File: src/rtl/sym_stream_cipher_pkg.sv
// Shared constants for the symbol stream cipher: default alphabet, mode encodings, LFSR defaults.
package sym_cipher_pkg;

  localparam logic [0:31][7:0] DEFAULT_ALPHABET = "PAULBCDEFGHIJKMNOQRSTVWXYZ#&0123";

  localparam logic MODE_ENC = 1'b0;
  localparam logic MODE_DEC = 1'b1;

  localparam logic [15:0] DEFAULT_TAPS = 16'hB400;
  localparam logic [15:0] DEFAULT_SEED = 16'h0001;

  // Only the 32-entry build has a meaningful default alphabet; other sizes start blank.
  function automatic logic [7:0] reset_entry(int unsigned idx_w, int unsigned i);
    logic [4:0] ii;
    ii = i[4:0];
    if (idx_w == 5 && i < 32) return DEFAULT_ALPHABET[ii];
    return 8'h00;
  endfunction

endpackage

File: src/rtl/sym_stream_cipher_if.sv
// Character stream handshake bundle: input side (source -> engine) and output side (engine -> sink).
interface sym_stream_cipher_if;
  logic       in_valid;
  logic       in_ready;
  logic [7:0] in_ch;
  logic       mode;
  logic       out_valid;
  logic       out_ready;
  logic [7:0] out_ch;
  logic       out_err;

  modport master (
    output in_valid, in_ch, mode, out_ready,
    input  in_ready, out_valid, out_ch, out_err
  );

  modport slave (
    input  in_valid, in_ch, mode, out_ready,
    output in_ready, out_valid, out_ch, out_err
  );
endinterface

File: src/rtl/sym_stream_cipher_lfsr.sv
// sym_lfsr: Fibonacci LFSR with load, single step and zero-seed substitution.
module sym_lfsr #(
  parameter int unsigned       LFSR_W = 16,
  parameter logic [LFSR_W-1:0] TAPS   = 16'hB400,
  parameter logic [LFSR_W-1:0] SEED   = 16'h0001
) (
  input  logic              clk,
  input  logic              rst,
  input  logic              i_load,
  input  logic [LFSR_W-1:0] i_seed,
  input  logic              i_step,
  output logic [LFSR_W-1:0] o_state
);

  logic [LFSR_W-1:0] r_state;
  logic              w_fb;

  assign w_fb    = ^(r_state & TAPS);
  assign o_state = r_state;

  always_ff @(posedge clk) begin
    if (rst) begin
      r_state <= SEED;
    end else if (i_load) begin
      // An all-zero state would lock up, so fall back to the default seed.
      r_state <= (i_seed == '0) ? SEED : i_seed;
    end else if (i_step) begin
      r_state <= {r_state[LFSR_W-2:0], w_fb};
    end
  end

endmodule

File: src/rtl/sym_stream_cipher.sv
// Keyed symbol stream cipher over a loadable 2^IDX_W alphabet table.
// Optional counters enabled by SYM_STREAM_CIPHER_STATS_EN.
module sym_stream_cipher
  import sym_cipher_pkg::*;
#(
  parameter int unsigned       IDX_W  = 5,
  parameter int unsigned       LFSR_W = 16,
  parameter logic [LFSR_W-1:0] TAPS   = LFSR_W'(DEFAULT_TAPS),
  parameter logic [LFSR_W-1:0] SEED   = LFSR_W'(DEFAULT_SEED)
) (
  input  logic                clk,
  input  logic                rst,
  sym_stream_cipher_if.slave  bus,
  input  logic                i_seed_load,
  input  logic [LFSR_W-1:0]   i_seed,
  input  logic                i_tbl_we,
  input  logic [IDX_W-1:0]    i_tbl_addr,
  input  logic [7:0]          i_tbl_ch,
  output logic [15:0]         o_sym_count,
  output logic [15:0]         o_err_count
);

  localparam int unsigned N = 1 << IDX_W;

  logic [7:0]        r_tbl [N];
  logic              r_out_valid;
  logic [7:0]        r_out_ch;
  logic              r_out_err;

  logic              w_found;
  logic [IDX_W-1:0]  w_idx;
  logic [IDX_W-1:0]  w_k;
  logic [IDX_W-1:0]  w_out_idx;
  logic [LFSR_W-1:0] w_lfsr;
  logic              w_in_ready;
  logic              w_accept;

  always_ff @(posedge clk) begin
    if (rst) begin
      for (int unsigned i = 0; i < N; i++) r_tbl[i] <= reset_entry(IDX_W, i);
    end else if (i_tbl_we) begin
      r_tbl[i_tbl_addr] <= i_tbl_ch;
    end
  end

  // Scan from the top down so the lowest matching index is the last one written.
  always_comb begin
    w_found = 1'b0;
    w_idx   = '0;
    for (int unsigned i = N; i > 0; i--) begin
      if (r_tbl[i-1] == bus.in_ch) begin
        w_found = 1'b1;
        w_idx   = IDX_W'(i - 1);
      end
    end
  end

  assign w_k        = w_lfsr[IDX_W-1:0];
  assign w_out_idx  = (bus.mode == MODE_DEC) ? (w_idx - w_k) : (w_idx + w_k);
  assign w_in_ready = !i_tbl_we && !i_seed_load && (!r_out_valid || bus.out_ready);
  assign w_accept   = bus.in_valid && w_in_ready;

  sym_lfsr #(
    .LFSR_W (LFSR_W),
    .TAPS   (TAPS),
    .SEED   (SEED)
  ) u_lfsr (
    .clk     (clk),
    .rst     (rst),
    .i_load  (i_seed_load),
    .i_seed  (i_seed),
    .i_step  (w_accept && w_found),
    .o_state (w_lfsr)
  );

  always_ff @(posedge clk) begin
    if (rst) begin
      r_out_valid <= 1'b0;
      r_out_ch    <= 8'h00;
      r_out_err   <= 1'b0;
    end else if (w_accept) begin
      r_out_valid <= 1'b1;
      r_out_ch    <= w_found ? r_tbl[w_out_idx] : bus.in_ch;
      r_out_err   <= !w_found;
    end else if (bus.out_ready) begin
      r_out_valid <= 1'b0;
    end
  end

  assign bus.in_ready  = w_in_ready;
  assign bus.out_valid = r_out_valid;
  assign bus.out_ch    = r_out_ch;
  assign bus.out_err   = r_out_err;

`ifdef SYM_STREAM_CIPHER_STATS_EN
  logic [15:0] r_sym_count;
  logic [15:0] r_err_count;

  always_ff @(posedge clk) begin
    if (rst) begin
      r_sym_count <= 16'h0000;
      r_err_count <= 16'h0000;
    end else if (w_accept) begin
      if (w_found && r_sym_count != 16'hFFFF) r_sym_count <= r_sym_count + 16'd1;
      if (!w_found && r_err_count != 16'hFFFF) r_err_count <= r_err_count + 16'd1;
    end
  end

  assign o_sym_count = r_sym_count;
  assign o_err_count = r_err_count;
`else
  assign o_sym_count = 16'h0000;
  assign o_err_count = 16'h0000;
`endif

endmodule
File: src/flat_wrapper.sv
// flat-port wrapper written by rule: the top's interface ports become plain ports
module sym_stream_cipher_flat import sym_cipher_pkg::*;
#(
  parameter int unsigned       IDX_W  = 5,
  parameter int unsigned       LFSR_W = 16,
  parameter logic [LFSR_W-1:0] TAPS   = LFSR_W'(DEFAULT_TAPS),
  parameter logic [LFSR_W-1:0] SEED   = LFSR_W'(DEFAULT_SEED)
)
  (clk, rst, i_seed_load, i_seed, i_tbl_we, i_tbl_addr, i_tbl_ch, o_sym_count, o_err_count, bus_in_valid, bus_in_ch, bus_mode, bus_out_ready, bus_in_ready, bus_out_valid, bus_out_ch, bus_out_err);
  sym_stream_cipher_if bus_i ();
  input  logic clk;
  input  logic rst;
  input  logic i_seed_load;
  input  logic [LFSR_W-1:0] i_seed;
  input  logic i_tbl_we;
  input  logic [IDX_W-1:0] i_tbl_addr;
  input  logic [7:0] i_tbl_ch;
  output logic [15:0] o_sym_count;
  output logic [15:0] o_err_count;
  input wire logic [$bits(bus_i.in_valid)-1:0] bus_in_valid;
  input wire logic [$bits(bus_i.in_ch)-1:0] bus_in_ch;
  input wire logic [$bits(bus_i.mode)-1:0] bus_mode;
  input wire logic [$bits(bus_i.out_ready)-1:0] bus_out_ready;
  output wire logic [$bits(bus_i.in_ready)-1:0] bus_in_ready;
  output wire logic [$bits(bus_i.out_valid)-1:0] bus_out_valid;
  output wire logic [$bits(bus_i.out_ch)-1:0] bus_out_ch;
  output wire logic [$bits(bus_i.out_err)-1:0] bus_out_err;
  assign bus_i.in_valid = bus_in_valid;
  assign bus_i.in_ch = bus_in_ch;
  assign bus_i.mode = bus_mode;
  assign bus_i.out_ready = bus_out_ready;
  assign bus_in_ready = bus_i.in_ready;
  assign bus_out_valid = bus_i.out_valid;
  assign bus_out_ch = bus_i.out_ch;
  assign bus_out_err = bus_i.out_err;
  sym_stream_cipher #(.IDX_W(IDX_W), .LFSR_W(LFSR_W), .TAPS(TAPS), .SEED(SEED)) u_core (.clk(clk), .rst(rst), .bus(bus_i), .i_seed_load(i_seed_load), .i_seed(i_seed), .i_tbl_we(i_tbl_we), .i_tbl_addr(i_tbl_addr), .i_tbl_ch(i_tbl_ch), .o_sym_count(o_sym_count), .o_err_count(o_err_count));
endmodule
File: config.mk
export PLATFORM = ihp-sg13g2
export DESIGN_NAME = sym_stream_cipher_flat
export DESIGN_NICKNAME = d
export VERILOG_FILES = /design/src/rtl/sym_stream_cipher_pkg.sv /design/src/rtl/sym_stream_cipher_if.sv /design/src/rtl/sym_stream_cipher_lfsr.sv /design/src/rtl/sym_stream_cipher.sv /design/src/flat_wrapper.sv
export SDC_FILE = /design/constraint.sdc
export NUM_CORES = 1
export LEC_CHECK = 0
export BUFFER_PORTS_ARGS = -buffer_cell sg13g2_buf_2
export CORE_MARGIN = 24
export CORE_UTILIZATION = 65
export DETAILED_ROUTE_END_ITERATION = 8
export GPL_TIMING_DRIVEN = 0
export PLACE_DENSITY_LB_ADDON = 0.25
export SETUP_SLACK_MARGIN = 0.5
export SYNTH_ARGS = -nofsm -noshare
export SYNTH_HDL_FRONTEND = slang
export SYNTH_SLANG_ARGS = --single-unit
File: constraint.sdc
create_clock -name clk -period 7.1 [get_ports clk]
set_input_delay 0 -clock clk [delete_from_list [all_inputs] [get_ports clk]]
set_output_delay 0 -clock clk [all_outputs]
set_load 0.005 [all_outputs]
Word level (Yosys, flattened, before mapping)
Memory sizes are Yosys's and may differ from the RTL's. Index checks and enable logic that the tools add are counted.

Register bits after elaboration: 26. Memory bits (writable): 256. Logic and storage cells: 132. Memories: 1.

Add/subtract/negate cells: 2. Equality and inequality tests: 32. Multiplexer cells: 79. Reductions and logical operators: 14.

Memory list: u_core.r_tbl (words 32, bits a word 8, read ports 33, clocked after Yosys merged registers in 0, write ports 32, RTL line sym_stream_cipher.sv:25) `logic [7:0] r_tbl [N];`.

Operators by type and width (count): 8-bit equality test (32); 5-bit two-way mux (34); 16-bit two-way mux (3); 1-bit two-way mux (40); 16-bit logical NOT (1); 8-bit two-way mux (2); 16-bit parity (1); 8-bit OR reduction (1); 5-bit adder (1); 5-bit subtractor (1); 1-bit logical AND (4); 1-bit logical NOT (4); 2-bit nonzero test (2); 1-bit logical OR (1).

Longest topological paths before layout
Gate-level depths: netlist of the first run. An unclocked memory read counts as a cell.

Depth after elaboration: 38. Gate-level depth with buffers: 23. Depth with buffers taken out: 14.

Cells and area by module
From an unflattened synthesis of the first run, not the netlist that was laid out.

Cells, all modules: 2005. Area total of the unflattened synthesis: 34051.7 um2.

Modules (own cells, without submodules): sym_stream_cipher (times used 1, cells an instance 1907, area an instance 32295.3 um2, sequential area each 13031.0 um2); sym_lfsr (times used 1, cells an instance 98, area an instance 1756.3 um2, sequential area each 783.8 um2).

Least setup slack after synthesis of the first run
No wires, ideal clock.

Path kind: register to register. Start point: memory u_core.r_tbl[22][2]. End point: register u_core.r_out_ch[6], in the netlist u_core.bus.out_ch[6]. Data arrival time: 2.303 ns. Required time: 6.973 ns. Path slack: 4.670 ns. Cell stages (with the launch flop): 20. Path buffers: 5. Clock period less this slack: 2.430 ns. Cell sequence: dfrbpq_1 -> buf_1 -> xor2_1 -> nor4_2 -> a22oi_1 -> and2_1 -> a221oi_1 -> o21ai_1 -> buf_4 -> a221oi_1 -> or4_1 -> buf_8 -> a21oi_2 -> or2_1 -> buf_8 -> buf_8 -> or4_1 -> a221oi_1 -> nor2_1 -> a22oi_1.

RTL lines: start: declaration (RTL line sym_stream_cipher.sv:25); end signal: assignment (RTL line sym_stream_cipher.sv:83) `r_out_ch <= w_found ? r_tbl[w_out_idx] : bus.in_ch;`; end: declaration (RTL line sym_stream_cipher.sv:27) `logic [7:0] r_out_ch;`.

Final worst setup path of the first run
Start point: input port bus_in_ch[0]. End point: register u_core.r_out_ch[7], in the netlist u_core.bus.out_ch[7].

Longest elaborated chain between the ends: 37.

RTL lines: start: declaration (RTL line flat_wrapper.sv:21) `input wire logic [$bits(bus_i.in_ch)-1:0] bus_in_ch;`; 8-bit equality test (RTL line sym_stream_cipher.sv:51) `if (r_tbl[i-1] == bus.in_ch) begin`; 5-bit two-way mux (32 in series) (RTL line sym_stream_cipher.sv:51); 5-bit adder / 5-bit subtractor (equally long branches) (RTL line sym_stream_cipher.sv:59) `assign w_out_idx = (bus.mode == MODE_DEC) ? (w_idx - w_k) : (w_idx + w_k);`; 5-bit two-way mux (RTL line sym_stream_cipher.sv:59); memory 32 x 8 bit; 8-bit two-way mux * (RTL line sym_stream_cipher.sv:83).

Every way passes the cells marked *; elsewhere a longest branch is shown, timed or not. A chain may end at the register's enable or synchronous reset.

==> impl_metrics.env, run 1 <==
export IMPL_clock_power_share=0.332
export IMPL_dp_cells=3182
export IMPL_htree_num_levels=3
export IMPL_tightest_slew_ns=0.571
export IMPL_grt_pass1_vias=21400
export IMPL_synth_seq_cells=282
export IMPL_area_delta_synth_final_pct=16.6
export IMPL_clk_latency_ns=0.32
export IMPL_path_max_fanout=8
export IMPL_synth_distinct_cells=40
export IMPL_die_h_um=292
export IMPL_synth_ff_type="dfrbpq_1"
export IMPL_cp_required_ns=7.26
export IMPL_rsz0062_at_grt="false"
export IMPL_wl_per_cell_um=40.0
export IMPL_hp_class="in -> reg"
export IMPL_hold_depth=3
export IMPL_p_switching_w=0.00102
export IMPL_seq_power_share=0.486
export IMPL_root_buffer="buf_8"
export IMPL_setup_slack_ns=2.73
export IMPL_seq_area_frac_synth=0.358
export IMPL_critPathKind="in -> reg"
export IMPL_yosysWarnings=1
export IMPL_core_sq_um=58000
export IMPL_die_area_sq_um=85000
export IMPL_port_buffers=34
export IMPL_r2r_start="u_core.r_tbl[15][6]"
export IMPL_crit_top_cell="buf_1"
export IMPL_numCtsBuffers=45
export IMPL_vias_per_cell=7.25
export IMPL_critical_path_depth=26
export IMPL_clk_pin_slew_ns=0.03
export IMPL_start_util=0.666
export IMPL_wl_metal3_mm=53.1
export IMPL_final_cells=3255
export IMPL_clock_skew_ns=0.0114
export IMPL_reg2reg_depth=21
export IMPL_syn_area_sq_um=38600
export IMPL_fin_crit_ns=4.37
export IMPL_p_comb_frac=0.182
export IMPL_ios=87
export IMPL_drcViolationCount=0
export IMPL_hold_start="i_tbl_ch[0]"
export IMPL_diodes=0
export IMPL_grt_usage=0.196
export IMPL_gp_congestion=0.649
export IMPL_setup_viol=0
export IMPL_tns_ns=0
export IMPL_grt_max_degree=9
export IMPL_drv_fanout=0
export IMPL_powerDensity_nw_per_um2=96.2
export IMPL_nNetsFinal=3296
export IMPL_fin_crit_sh=0.615
export IMPL_crit_slowest_cell="buf_1"
export IMPL_final_util=0.776
export IMPL_cts_num_sinks=282
export IMPL_cts_tree="done"
export IMPL_grt_ovfl_total=0
export IMPL_p_int_w=0.00331
export IMPL_dp_slack_ns=2.66
export IMPL_status="completed"
export IMPL_vias=23600
export IMPL_tapCellCount=0
export IMPL_timing_critical_path_buf_inv=12
export IMPL_syn_avg_cell_area_sq_um=14.6
export IMPL_max_stage_delay_ns=0.42
export IMPL_wl_metal2_mm=47.0
export IMPL_grt_pass1_wl_mm=182
export IMPL_max_freq_mhz=229
export IMPL_max_vdd_ir_drop_uv=3450
export IMPL_synth_cells=2645
export IMPL_postRouteAntennaNets=0
export IMPL_drtPass1Iterations=5
export IMPL_cts_resized=0
export IMPL_first_iter_violations=3573
export IMPL_rows=63
export IMPL_startpoint="bus_in_ch[0]"
export IMPL_cp_end_kind="flip-flop"
export IMPL_cts_path_max_buffers=3
export IMPL_maxSlewHeadroom=0.772
export IMPL_critPathArrivalTime_ns=4.53
export IMPL_hold_violations=0
export IMPL_antenna_found_initial=0
export IMPL_routed_wl_mm=130
export IMPL_leakage_nw=1090
export IMPL_critPathLaunchType="input pin"
export IMPL_slew_violations=0
export IMPL_maxCapViolCount=0
export IMPL_wl_metal4_mm=26.0
export IMPL_dpl_hpwl_mm=104
export IMPL_die_w_um=292
export IMPL_swShare=0.235
export IMPL_drive_gt1_frac=0.0676
export IMPL_path_delay_family="buffers and inverters"
==> synthesized netlist by cell type (all sizes together) (19+ instances only) <==
cell type,count,area share
a221oi,62,0.023
buf,364,0.097
a21o,54,0.018
nand2,276,0.052
mux2,73,0.034
a22oi,65,0.018
or3,37,0.012
nor2,116,0.022
nor3,214,0.051
nand2b,68,0.016
a21oi,198,0.047
xnor2,19,0.0072
dfrbpq,282,0.36
nand3,41,0.0096
and2,21,0.0049
nor4,71,0.032
nor2b,21,0.0049
xor2,251,0.094
inv,84,0.012
o21ai,261,0.061
==> power by group through the flow <==
| stage | registers [W] | logic (W) | clock network (W) |
|---|---|---|---|
| floorplan | 0.00211 | 0.000472 | 0 |
| global placement | 0.00212 | 0.000661 | 0 |
| detailed placement | 0.00212 | 0.000727 | 0 |
| CTS | 0.00210 | 0.000740 | 0.00142 |
| global route | 0.00210 | 0.000810 | 0.00149 |
| finish | 0.00210 | 0.000789 | 0.00144 |
==> flip-flops by register name, indices dropped and copies added, names as in the netlist <==
signal	count
u_core.bus.out_valid	1
u_core.u_lfsr.o_state	16
u_core.bus.out_ch	8
u_core.r_tbl	256
u_core.bus.out_err	1
==> kinds of logic (layout without fill, tap and decap cells) <==
logic type,after synthesis,count (layout),share of synthesized area
mux,80,80,0.0413
flops,282,282,0.358
xor+xnor,270,270,0.102
buf+inv,448,746,0.109
other cells,2,314,0.000376
compound gates,640,640,0.168
simple gates,923,923,0.222
==> timing repair <==
item	in CTS	in global routing
endpoints found under the hold margin	35	0
setup buffers	0	0
setup endpoints to repair	0	0
hold buffers	23	0
==> metrics by stage <==
step / cell area [sq um] / power, W / hold slack, ns
2_1_floorplan: 40800 / 0.00259 / 0.140
3_3_place_gp: 41100 / 0.00278 / 0.217
3_5_place_dp: 42500 / 0.00285 / 0.225
4_1_cts: 45000 / 0.00427 / 0.00165
5_1_grt: 45000 / 0.00440 / 0.0131
6_report: 45000 / 0.00433 / 0.0276
==> worst min-delay path, cell delays in order <==
cell and delay (ns):
buf_1 0.19, nand2_1 0.07, o21ai_1 0.04
==> final timing paths <==
path,to,slack [ns]
worst max register to register,u_core.bus.out_ch[7],3.10
worst min register to register,u_core.u_lfsr.o_state[8],0.31
worst max-delay path,u_core.bus.out_ch[7],2.73
worst min-delay path,u_core.r_tbl[23][0],0.03
==> final cells by class <==
cell class / count / area (sq um)
Buffer: 364 / 3730
Clock buffer: 50 / 2070
Fill cell: 2521 / 13000
Inverter: 84 / 457
Multi-Input combinational cell: 1913 / 20500
Sequential cell: 282 / 13800
Tie cell: 314 / 2280
Timing Repair Buffer: 248 / 2070
==> per-layer routing <==
| metal | vias up | global-route usage | share of wire |
|---|---|---|---|
| Metal3 | 2620 | 0.296 | 0.41 |
| Metal4 | 360 | 0.0789 | 0.20 |
| Metal5 | - | 0.0119 | 0.032 |
| Metal2 | 10400 | 0.417 | 0.36 |
| Metal1 | 10200 | - | - |
==> cell usage in the layout, fill, tap and decap left out, types with 34 or more instances in the layout <==
cell      Yosys  final
a21o_1       53     53
a21oi_1     195    195
a221oi_1     62     62
a22oi_1      65     65
buf_1       282    473
buf_16       13     54
buf_2        24     58
buf_8        25     34
dfrbpq_1    282    282
inv_1        84     84
mux2_1       73     73
nand2_1     275    275
nand2b_1     68     68
nand3_1      41     41
nor2_1      115    115
nor3_1      211    211
nor4_2       43     43
o21ai_1     261    261
or3_1        37     37
tiehi         1    282
xor2_1      251    251
(Power assumes the default switching activity.)
==> inputs of run 2 (changes only) <==
--- a/config.mk
+++ b/config.mk
@@ -5,9 +5,10 @@
 export SDC_FILE = /design/constraint.sdc
 export NUM_CORES = 1
 export LEC_CHECK = 0
+export ABC_AREA = 1
 export BUFFER_PORTS_ARGS = -buffer_cell sg13g2_buf_2
 export CORE_MARGIN = 24
-export CORE_UTILIZATION = 65
+export CORE_UTILIZATION = 56
 export DETAILED_ROUTE_END_ITERATION = 8
 export GPL_TIMING_DRIVEN = 0
 export PLACE_DENSITY_LB_ADDON = 0.25
==> constraint.sdc (replaced) <==
create_clock -name clk -period 3.5 [get_ports clk]
set_input_delay 0 -clock clk [delete_from_list [all_inputs] [get_ports clk]]
set_output_delay 0 -clock clk [all_outputs]
set_load 0.005 [all_outputs]
==> impl_metrics.env, run 2 <==
export IMPL_status="finished, violations left"
export IMPL_violations="setup timing"
export IMPL_crit_slowest_cell="dfrbpq_2"
export IMPL_vias_per_cell=6.55
export IMPL_grt_usage=0.157
export IMPL_dp_cells=2768
export IMPL_synth_cells=2290
export IMPL_port_buffers=41
export IMPL_routed_wl_mm=106
export IMPL_powerDensity_nw_per_um2=229
export IMPL_synth_ff_type="dfrbpq_1"
export IMPL_synth_seq_cells=282
export IMPL_postRouteAntennaNets=0
export IMPL_fin_crit_ns=3.85
export IMPL_clk_pin_slew_ns=0.03
export IMPL_maxCapViolCount=0
export IMPL_synth_top_area_cell="dfrbpq_1"
export IMPL_top_register="u_core.r_tbl"
export IMPL_dp_slack_ns=-1.59
export IMPL_fin_crit_sh=1.10
export IMPL_synth_distinct_cells=33
export IMPL_numCtsBuffers=45
export IMPL_yosysWarnings=1
export IMPL_diodes=0
export IMPL_drive_gt1_frac=0.178
export IMPL_drcViolationCount=0
export IMPL_final_common_cell="nand3_1"
export IMPL_clock_skew_ns=0.00773
export IMPL_largest_reg_flops=256
export IMPL_clk_latency_ns=0.32
export IMPL_grt_pass1_vias=17300
export IMPL_cts_path_max_buffers=3
export IMPL_syn_avg_cell_area_sq_um=14.8
export IMPL_rows=64
export IMPL_wl_metal2_mm=44.6
export IMPL_max_stage_delay_ns=0.20
export IMPL_start_util=0.571
export IMPL_critPathLaunchType="flip-flop"
export IMPL_synth_compound_area_share=0.0963
export IMPL_setup_viol=8
export IMPL_grt_pass1_wl_mm=147
export IMPL_grt_max_degree=9
export IMPL_nNetsFinal=2930
export IMPL_drtPass1Iterations=5
export IMPL_synth_top_area_share=0.407
export IMPL_synth_simple_gate_area_frac=0.271
export IMPL_critPathArrivalTime_ns=4.04
export IMPL_drv_fanout=0
export IMPL_synth_comb_area_leader="simple AND/OR/NAND/NOR gates"
export IMPL_cp_required_ns=3.69
export IMPL_first_iter_violations=2121
export IMPL_ios=87
export IMPL_synth_most_common_cell="nand3_1"
export IMPL_hold_violations=0
export IMPL_clock_power_share=0.308
export IMPL_finalPower_w=0.00943
export IMPL_hp_class="in -> reg"
export IMPL_wl_per_cell_um=36.8
export IMPL_place_area_sq_um=37500
export IMPL_die_w_um=294
export IMPL_tapCellCount=0
export IMPL_p_switching_w=0.00238
export IMPL_layout_common_cells="nand3_1 (308), tiehi (282), nand2_1 (275), dfrbpq_1 (262), buf_1 (213)"
export IMPL_r2r_setup_slack_ns=-0.35
export IMPL_slew_violations=0
export IMPL_cts_num_sinks=282
export IMPL_max_freq_mhz=260
export IMPL_final_cells=2889
export IMPL_area_delta_synth_final_pct=21.7
export IMPL_dpl_hpwl_mm=82.5
export IMPL_leakage_nw=1420
export IMPL_p_int_w=0.00705
export IMPL_syn_area_sq_um=33900
export IMPL_p_comb_frac=0.240
export IMPL_tightest_slew_ns=0.728
export IMPL_final_util=0.694
export IMPL_core_sq_um=59500
export IMPL_synth_area_leaders="dfrbpq_1 (41%), nand3_1 (8.2%), xor2_1 (8.1%), nand2_1 (6.1%), o21ai_1 (4.9%)"
export IMPL_max_vdd_ir_drop_uv=10100
export IMPL_wl_metal3_mm=45.8
export IMPL_path_max_fanout=8
export IMPL_htree_num_levels=3
export IMPL_synth_xor_area_share=0.115
export IMPL_maxSlewHeadroom=0.710
export IMPL_seq_power_share=0.452
export IMPL_grt_ovfl_total=0
export IMPL_vias=18900
export IMPL_die_area_sq_um=86500
export IMPL_cts_tree="done"
export IMPL_gp_congestion=0.580
export IMPL_root_buffer="buf_8"
export IMPL_fin_area_sq_um=41300
export IMPL_synth_common_cells="nand3_1 (308), nand2_1 (283), dfrbpq_1 (282)"
export IMPL_synthMuxAreaShare=0
export IMPL_wl_metal4_mm=14.2
export IMPL_swShare=0.252
export IMPL_seq_area_frac_synth=0.407
export IMPL_critPathKind="reg -> reg"
export IMPL_rsz0062_at_grt="true"
export IMPL_antenna_found_initial=0
export IMPL_cp_end_kind="flip-flop"
export IMPL_die_h_um=294
export IMPL_crit_top_cell="nand2_2"
export IMPL_setup_slack_ns=-0.352
-- run 2: cell count changes in the layout (fill, tap and decap cells not counted), sizes merged, moves of 41 or more --
cell    change
a21o       -54
a21oi     -156
a221oi     -62
a22oi      +41
buf       -159
inv       +110
mux2       -73
nand2     +149
nand3     +267
nor2       -50
nor3      -195
o21ai      -77
xnor2      +59
xor2       -61
-- run 2: layout make-up --
| type | instances | area [sq um] |
|---|---|---|
| fillers | 2850 | 18200 |
| multi-input cells | 1596 | 16400 |
| flip-flops and latches | 282 | 13900 |
| repair buffers | 237 | 2890 |
| plain buffers | 216 | 2700 |
| tie cells | 314 | 2280 |
| clock buffers | 50 | 2070 |
| inverters | 194 | 1090 |
-- run 2: path summary, 6_finish.rpt --
check | startpoint | to | cells past startpoint
setup / recovery | u_core.r_tbl[28][2] | u_core.bus.out_ch[2] | 55
hold / removal | i_seed[1] | u_core.u_lfsr.o_state[1] | 5
setup reg to reg | u_core.r_tbl[28][2] | u_core.bus.out_ch[2] | 55
hold reg to reg | u_core.bus.out_err | u_core.bus.out_err | 2
-- run 2: logic make-up (layout without fill, tap and decap cells) --
kind of cell	Yosys count	after routing
compound gates	332	332
other cells	2	314
flops	282	282
xor+xnor	268	268
simple gates	996	996
buf+inv	410	697
-- run 2: routing by layer --
layer,GRT usage,share of wire,vias up
Metal1,-,-,8616
Metal2,0.352,0.42,8642
Metal3,0.249,0.43,1540
Metal4,0.0372,0.13,138
Metal5,0.00391,0.017,-
-- run 2: power groups by stage --
| stage | logic (W) | clock network [W] | registers [W] |
|---|---|---|---|
| after floorplan | 0.00120 | 0 | 0.00429 |
| after global placement | 0.00171 | 0 | 0.00429 |
| after detailed placement | 0.00189 | 0 | 0.00430 |
| after CTS | 0.00209 | 0.00288 | 0.00426 |
| after global routing | 0.00233 | 0.00300 | 0.00427 |
| final | 0.00227 | 0.00290 | 0.00426 |
-- run 2: critical path, delay by kind of cell, from the launching register on --
family | cells | cell delay [ns]
xor+xnor | 1 | 0.12
simple gates | 44 | 2.64
flops | 1 | 0.20
compound gates | 1 | 0.05
buf+inv | 9 | 0.72
-- run 2: repair_timing --
item,in CTS,in global routing
hold buffers,23,0
cloned,0,0
setup buffers,30,18
setup endpoints to repair,23,21
gates resized for setup,142,29
pin swaps,62,28
endpoints found under the hold margin,30,0
-- run 2: stage by stage --
| step | setup TNS [ns] | hold slack (ns) |
|---|---|---|
| 2_1_floorplan | 0 | 0.0344 |
| 3_3_place_gp | -0.0897 | 0.183 |
| 3_5_place_dp | -15.62 | 0.181 |
| 4_1_cts | -1.15 | 0.00940 |
| 5_1_grt | -4.00 | 0.0231 |
| 6_report | -2.52 | 0.0482 |
==> inputs of run 3 (changes only) <==
--- a/config.mk
+++ b/config.mk
@@ -15,4 +15,5 @@
 export SETUP_SLACK_MARGIN = 0.5
 export SYNTH_ARGS = -nofsm -noshare
 export SYNTH_HDL_FRONTEND = slang
+export SYNTH_HIERARCHICAL = 1
 export SYNTH_SLANG_ARGS = --single-unit
==> impl_metrics.env, run 3 <==
export IMPL_synth_common_cells="nand2_1 (418), dfrbpq_1 (282), nand3_1 (241)"
export IMPL_numCtsBuffers=45
export IMPL_final_cells=2822
export IMPL_yosysWarnings=5
export IMPL_maxSlewHeadroom=0.746
export IMPL_reg2reg_depth=44
export IMPL_dpl_hpwl_mm=75.3
export IMPL_synth_area_leaders="dfrbpq_1 (42%), nand2_1 (9.3%), xor2_1 (8.5%), nand3_1 (6.7%), o21ai_1 (4.8%)"
export IMPL_path_delay_family="simple AND/OR/NAND/NOR gates"
export IMPL_startpoint="bus_in_ch[0]"
export IMPL_top_register="u_core/r_tbl"
export IMPL_grt_max_degree=9
export IMPL_root_buffer="buf_8"
export IMPL_synth_cells=2249
export IMPL_critical_path_depth=36
export IMPL_max_freq_mhz=269
export IMPL_first_iter_violations=1906
export IMPL_grt_pass1_wl_mm=138
export IMPL_grt_ovfl_total=0
export IMPL_grt_usage=0.147
export IMPL_largest_reg_flops=256
export IMPL_clock_power_share=0.319
export IMPL_diodes=0
export IMPL_die_h_um=290
export IMPL_n_fill_cell=2750
export IMPL_antenna_found_initial=0
export IMPL_status="finished, violations left"
export IMPL_leakage_nw=1380
export IMPL_postRouteAntennaNets=0
export IMPL_tapCellCount=0
export IMPL_drtPass1Iterations=5
export IMPL_hp_class="in -> reg"
export IMPL_fin_crit_sh=1.06
export IMPL_drive_gt1_frac=0.127
export IMPL_fin_crit_ns=3.72
export IMPL_synth_most_common_cell="nand2_1"
export IMPL_powerDensity_nw_per_um2=229
export IMPL_cts_path_max_buffers=3
export IMPL_synth_top_area_share=0.422
export IMPL_routed_wl_mm=97.8
export IMPL_vias=18300
export IMPL_hold_violations=0
export IMPL_p_comb_frac=0.215
export IMPL_r2r_end="u_core/bus.out_ch[7]"
export IMPL_ios=87
export IMPL_seq_power_share=0.466
export IMPL_synth_seq_cells=282
export IMPL_dp_cells=2714
export IMPL_cp_end_kind="flip-flop"
export IMPL_wl_per_cell_um=34.6
export IMPL_max_stage_delay_ns=0.32
export IMPL_timing_critical_path_buf_inv=12
export IMPL_clk_pin_slew_ns=0.03
export IMPL_r2r_start="u_core/r_tbl[27][3]"
export IMPL_nNetsFinal=2863
export IMPL_layout_common_cells="nand2_1 (402), tiehi (282), dfrbpq_1 (266), nand3_1 (241), buf_1 (196)"
export IMPL_vias_per_cell=6.50
export IMPL_cts_num_sinks=282
export IMPL_cts_tree="done"
export IMPL_critPathLaunchType="input pin"
export IMPL_seq_area_frac_synth=0.422
export IMPL_rsz0062_at_grt="true"
export IMPL_swShare=0.240
export IMPL_core_sq_um=57600
export IMPL_crit_slowest_cell="buf_1"
export IMPL_multiInputGateArea_sq_um=15500
export IMPL_syn_avg_cell_area_sq_um=14.6
export IMPL_final_util=0.693
export IMPL_hold_start="i_tbl_ch[7]"
export IMPL_max_vdd_ir_drop_uv=8540
export IMPL_final_common_cell="nand2_1"
export IMPL_synth_ff_type="dfrbpq_1"
export IMPL_p_int_w=0.00695
export IMPL_crit_top_cell="nand2_1"
export IMPL_p_switching_w=0.00220
export IMPL_setup_slack_ns=-0.221
export IMPL_drv_fanout=0
export IMPL_synth_top_area_cell="dfrbpq_1"
export IMPL_violations="setup timing"
export IMPL_die_w_um=290
export IMPL_die_area_sq_um=84100
export IMPL_clk_latency_ns=0.32
export IMPL_rows=63
export IMPL_setup_viol=8
export IMPL_area_delta_synth_final_pct=21.7
export IMPL_crit_path_end="u_core/bus.out_ch[7]"
export IMPL_drcViolationCount=0
export IMPL_path_max_fanout=8
export IMPL_gp_congestion=0.569
export IMPL_critPathArrivalTime_ns=3.90
export IMPL_slew_violations=0
export IMPL_cp_required_ns=3.68
export IMPL_maxCapViolCount=0
export IMPL_port_buffers=43
export IMPL_syn_area_sq_um=32800
export IMPL_htree_num_levels=3
export IMPL_tightest_slew_ns=0.638
export IMPL_synth_distinct_cells=34
export IMPL_critPathKind="in -> reg"
export IMPL_r2r_setup_slack_ns=-0.22
export IMPL_seq_area_sq_um=13800
export IMPL_start_util=0.569
export IMPL_tns_ns=-1.47
export IMPL_grt_pass1_vias=16900
export IMPL_clock_skew_ns=0.0111
==> run 3: repair_timing <==
item,in CTS,in global routing
endpoints found under the hold margin,28,0
gates cloned,0,0
pin swaps,56,47
resized for setup,121,33
setup endpoints to repair,8,17
setup buffers,20,8
hold buffers,30,0
==> run 3: how the worst min path moves through the flow <==
stage | to | slack, ns | cells after the start
2_1_floorplan | bus_in_ready | 0.03 | 1
3_3_place_gp | u_core/u_lfsr/o_state[0] | 0.20 | 3
3_5_place_dp | u_core/u_lfsr/o_state[0] | 0.21 | 3
4_1_cts | u_core/r_tbl[1][7] | 0.03 | 3
5_1_grt | u_core/r_tbl[1][7] | 0.03 | 3
6_report | u_core/r_tbl[1][7] | 0.06 | 3
==> run 3: worst reg2reg max path, delay by kind of cell, from the launching register on <==
| family | cells | stage delay, ns |
|---|---|---|
| AO/OA/AOI/OAI | 1 | 0.10 |
| XOR/XNOR | 2 | 0.24 |
| buffers and inverters | 6 | 0.77 |
| flip-flops | 1 | 0.20 |
| AND/OR/NAND/NOR | 35 | 2.27 |
==> run 3: area by class of cell <==
class / count / area share
multi-input combinational: 1576 / 0.389
sequential: 282 / 0.347
timing repair buffer: 212 / 0.0651
buffer: 204 / 0.0644
tie: 314 / 0.0571
clock buffer: 50 / 0.0519
inverter: 184 / 0.0255
==> run 3: metal layers <==
layer	routed length [um]	global-route usage	vias to the layer above
Metal1	-	-	8385
Metal2	42400	0.343	8456
Metal3	41400	0.230	1389
Metal4	12900	0.0293	112
Metal5	1130	0.00106	-
==> run 3: kinds of logic after synthesis <==
group,Yosys count,share of synthesized area
DFF,282,0.422
and+or+nand+nor,985,0.254
AOI/OAI and AO/OA,322,0.0986
xor gates and xnor gates,269,0.119
buffers and inverters,388,0.106
other,3,0.000664
==> run 3: stage by stage <==
stage | total power (W) | cell area, sq um | hold slack, ns | setup slack (ns)
after floorplan | 0.00530 | 35000 | 0.0344 | 0.723
after global placement | 0.00573 | 35400 | 0.199 | -0.0528
after detailed placement | 0.00588 | 36200 | 0.209 | -1.26
after CTS | 0.00896 | 39600 | 0.0339 | -0.139
after global routing | 0.00933 | 39900 | 0.0281 | -0.378
final | 0.00915 | 39900 | 0.0604 | -0.221
==> run 3: power groups by stage <==
| stage | Clock [W] | Sequential (W) | Combinational, W |
|---|---|---|---|
| floorplan | 0 | 0.00429 | 0.00101 |
| global placement | 0 | 0.00430 | 0.00144 |
| detailed placement | 0 | 0.00430 | 0.00158 |
| CTS | 0.00290 | 0.00427 | 0.00180 |
| global route | 0.00303 | 0.00427 | 0.00203 |
| finish | 0.00292 | 0.00427 | 0.00197 |
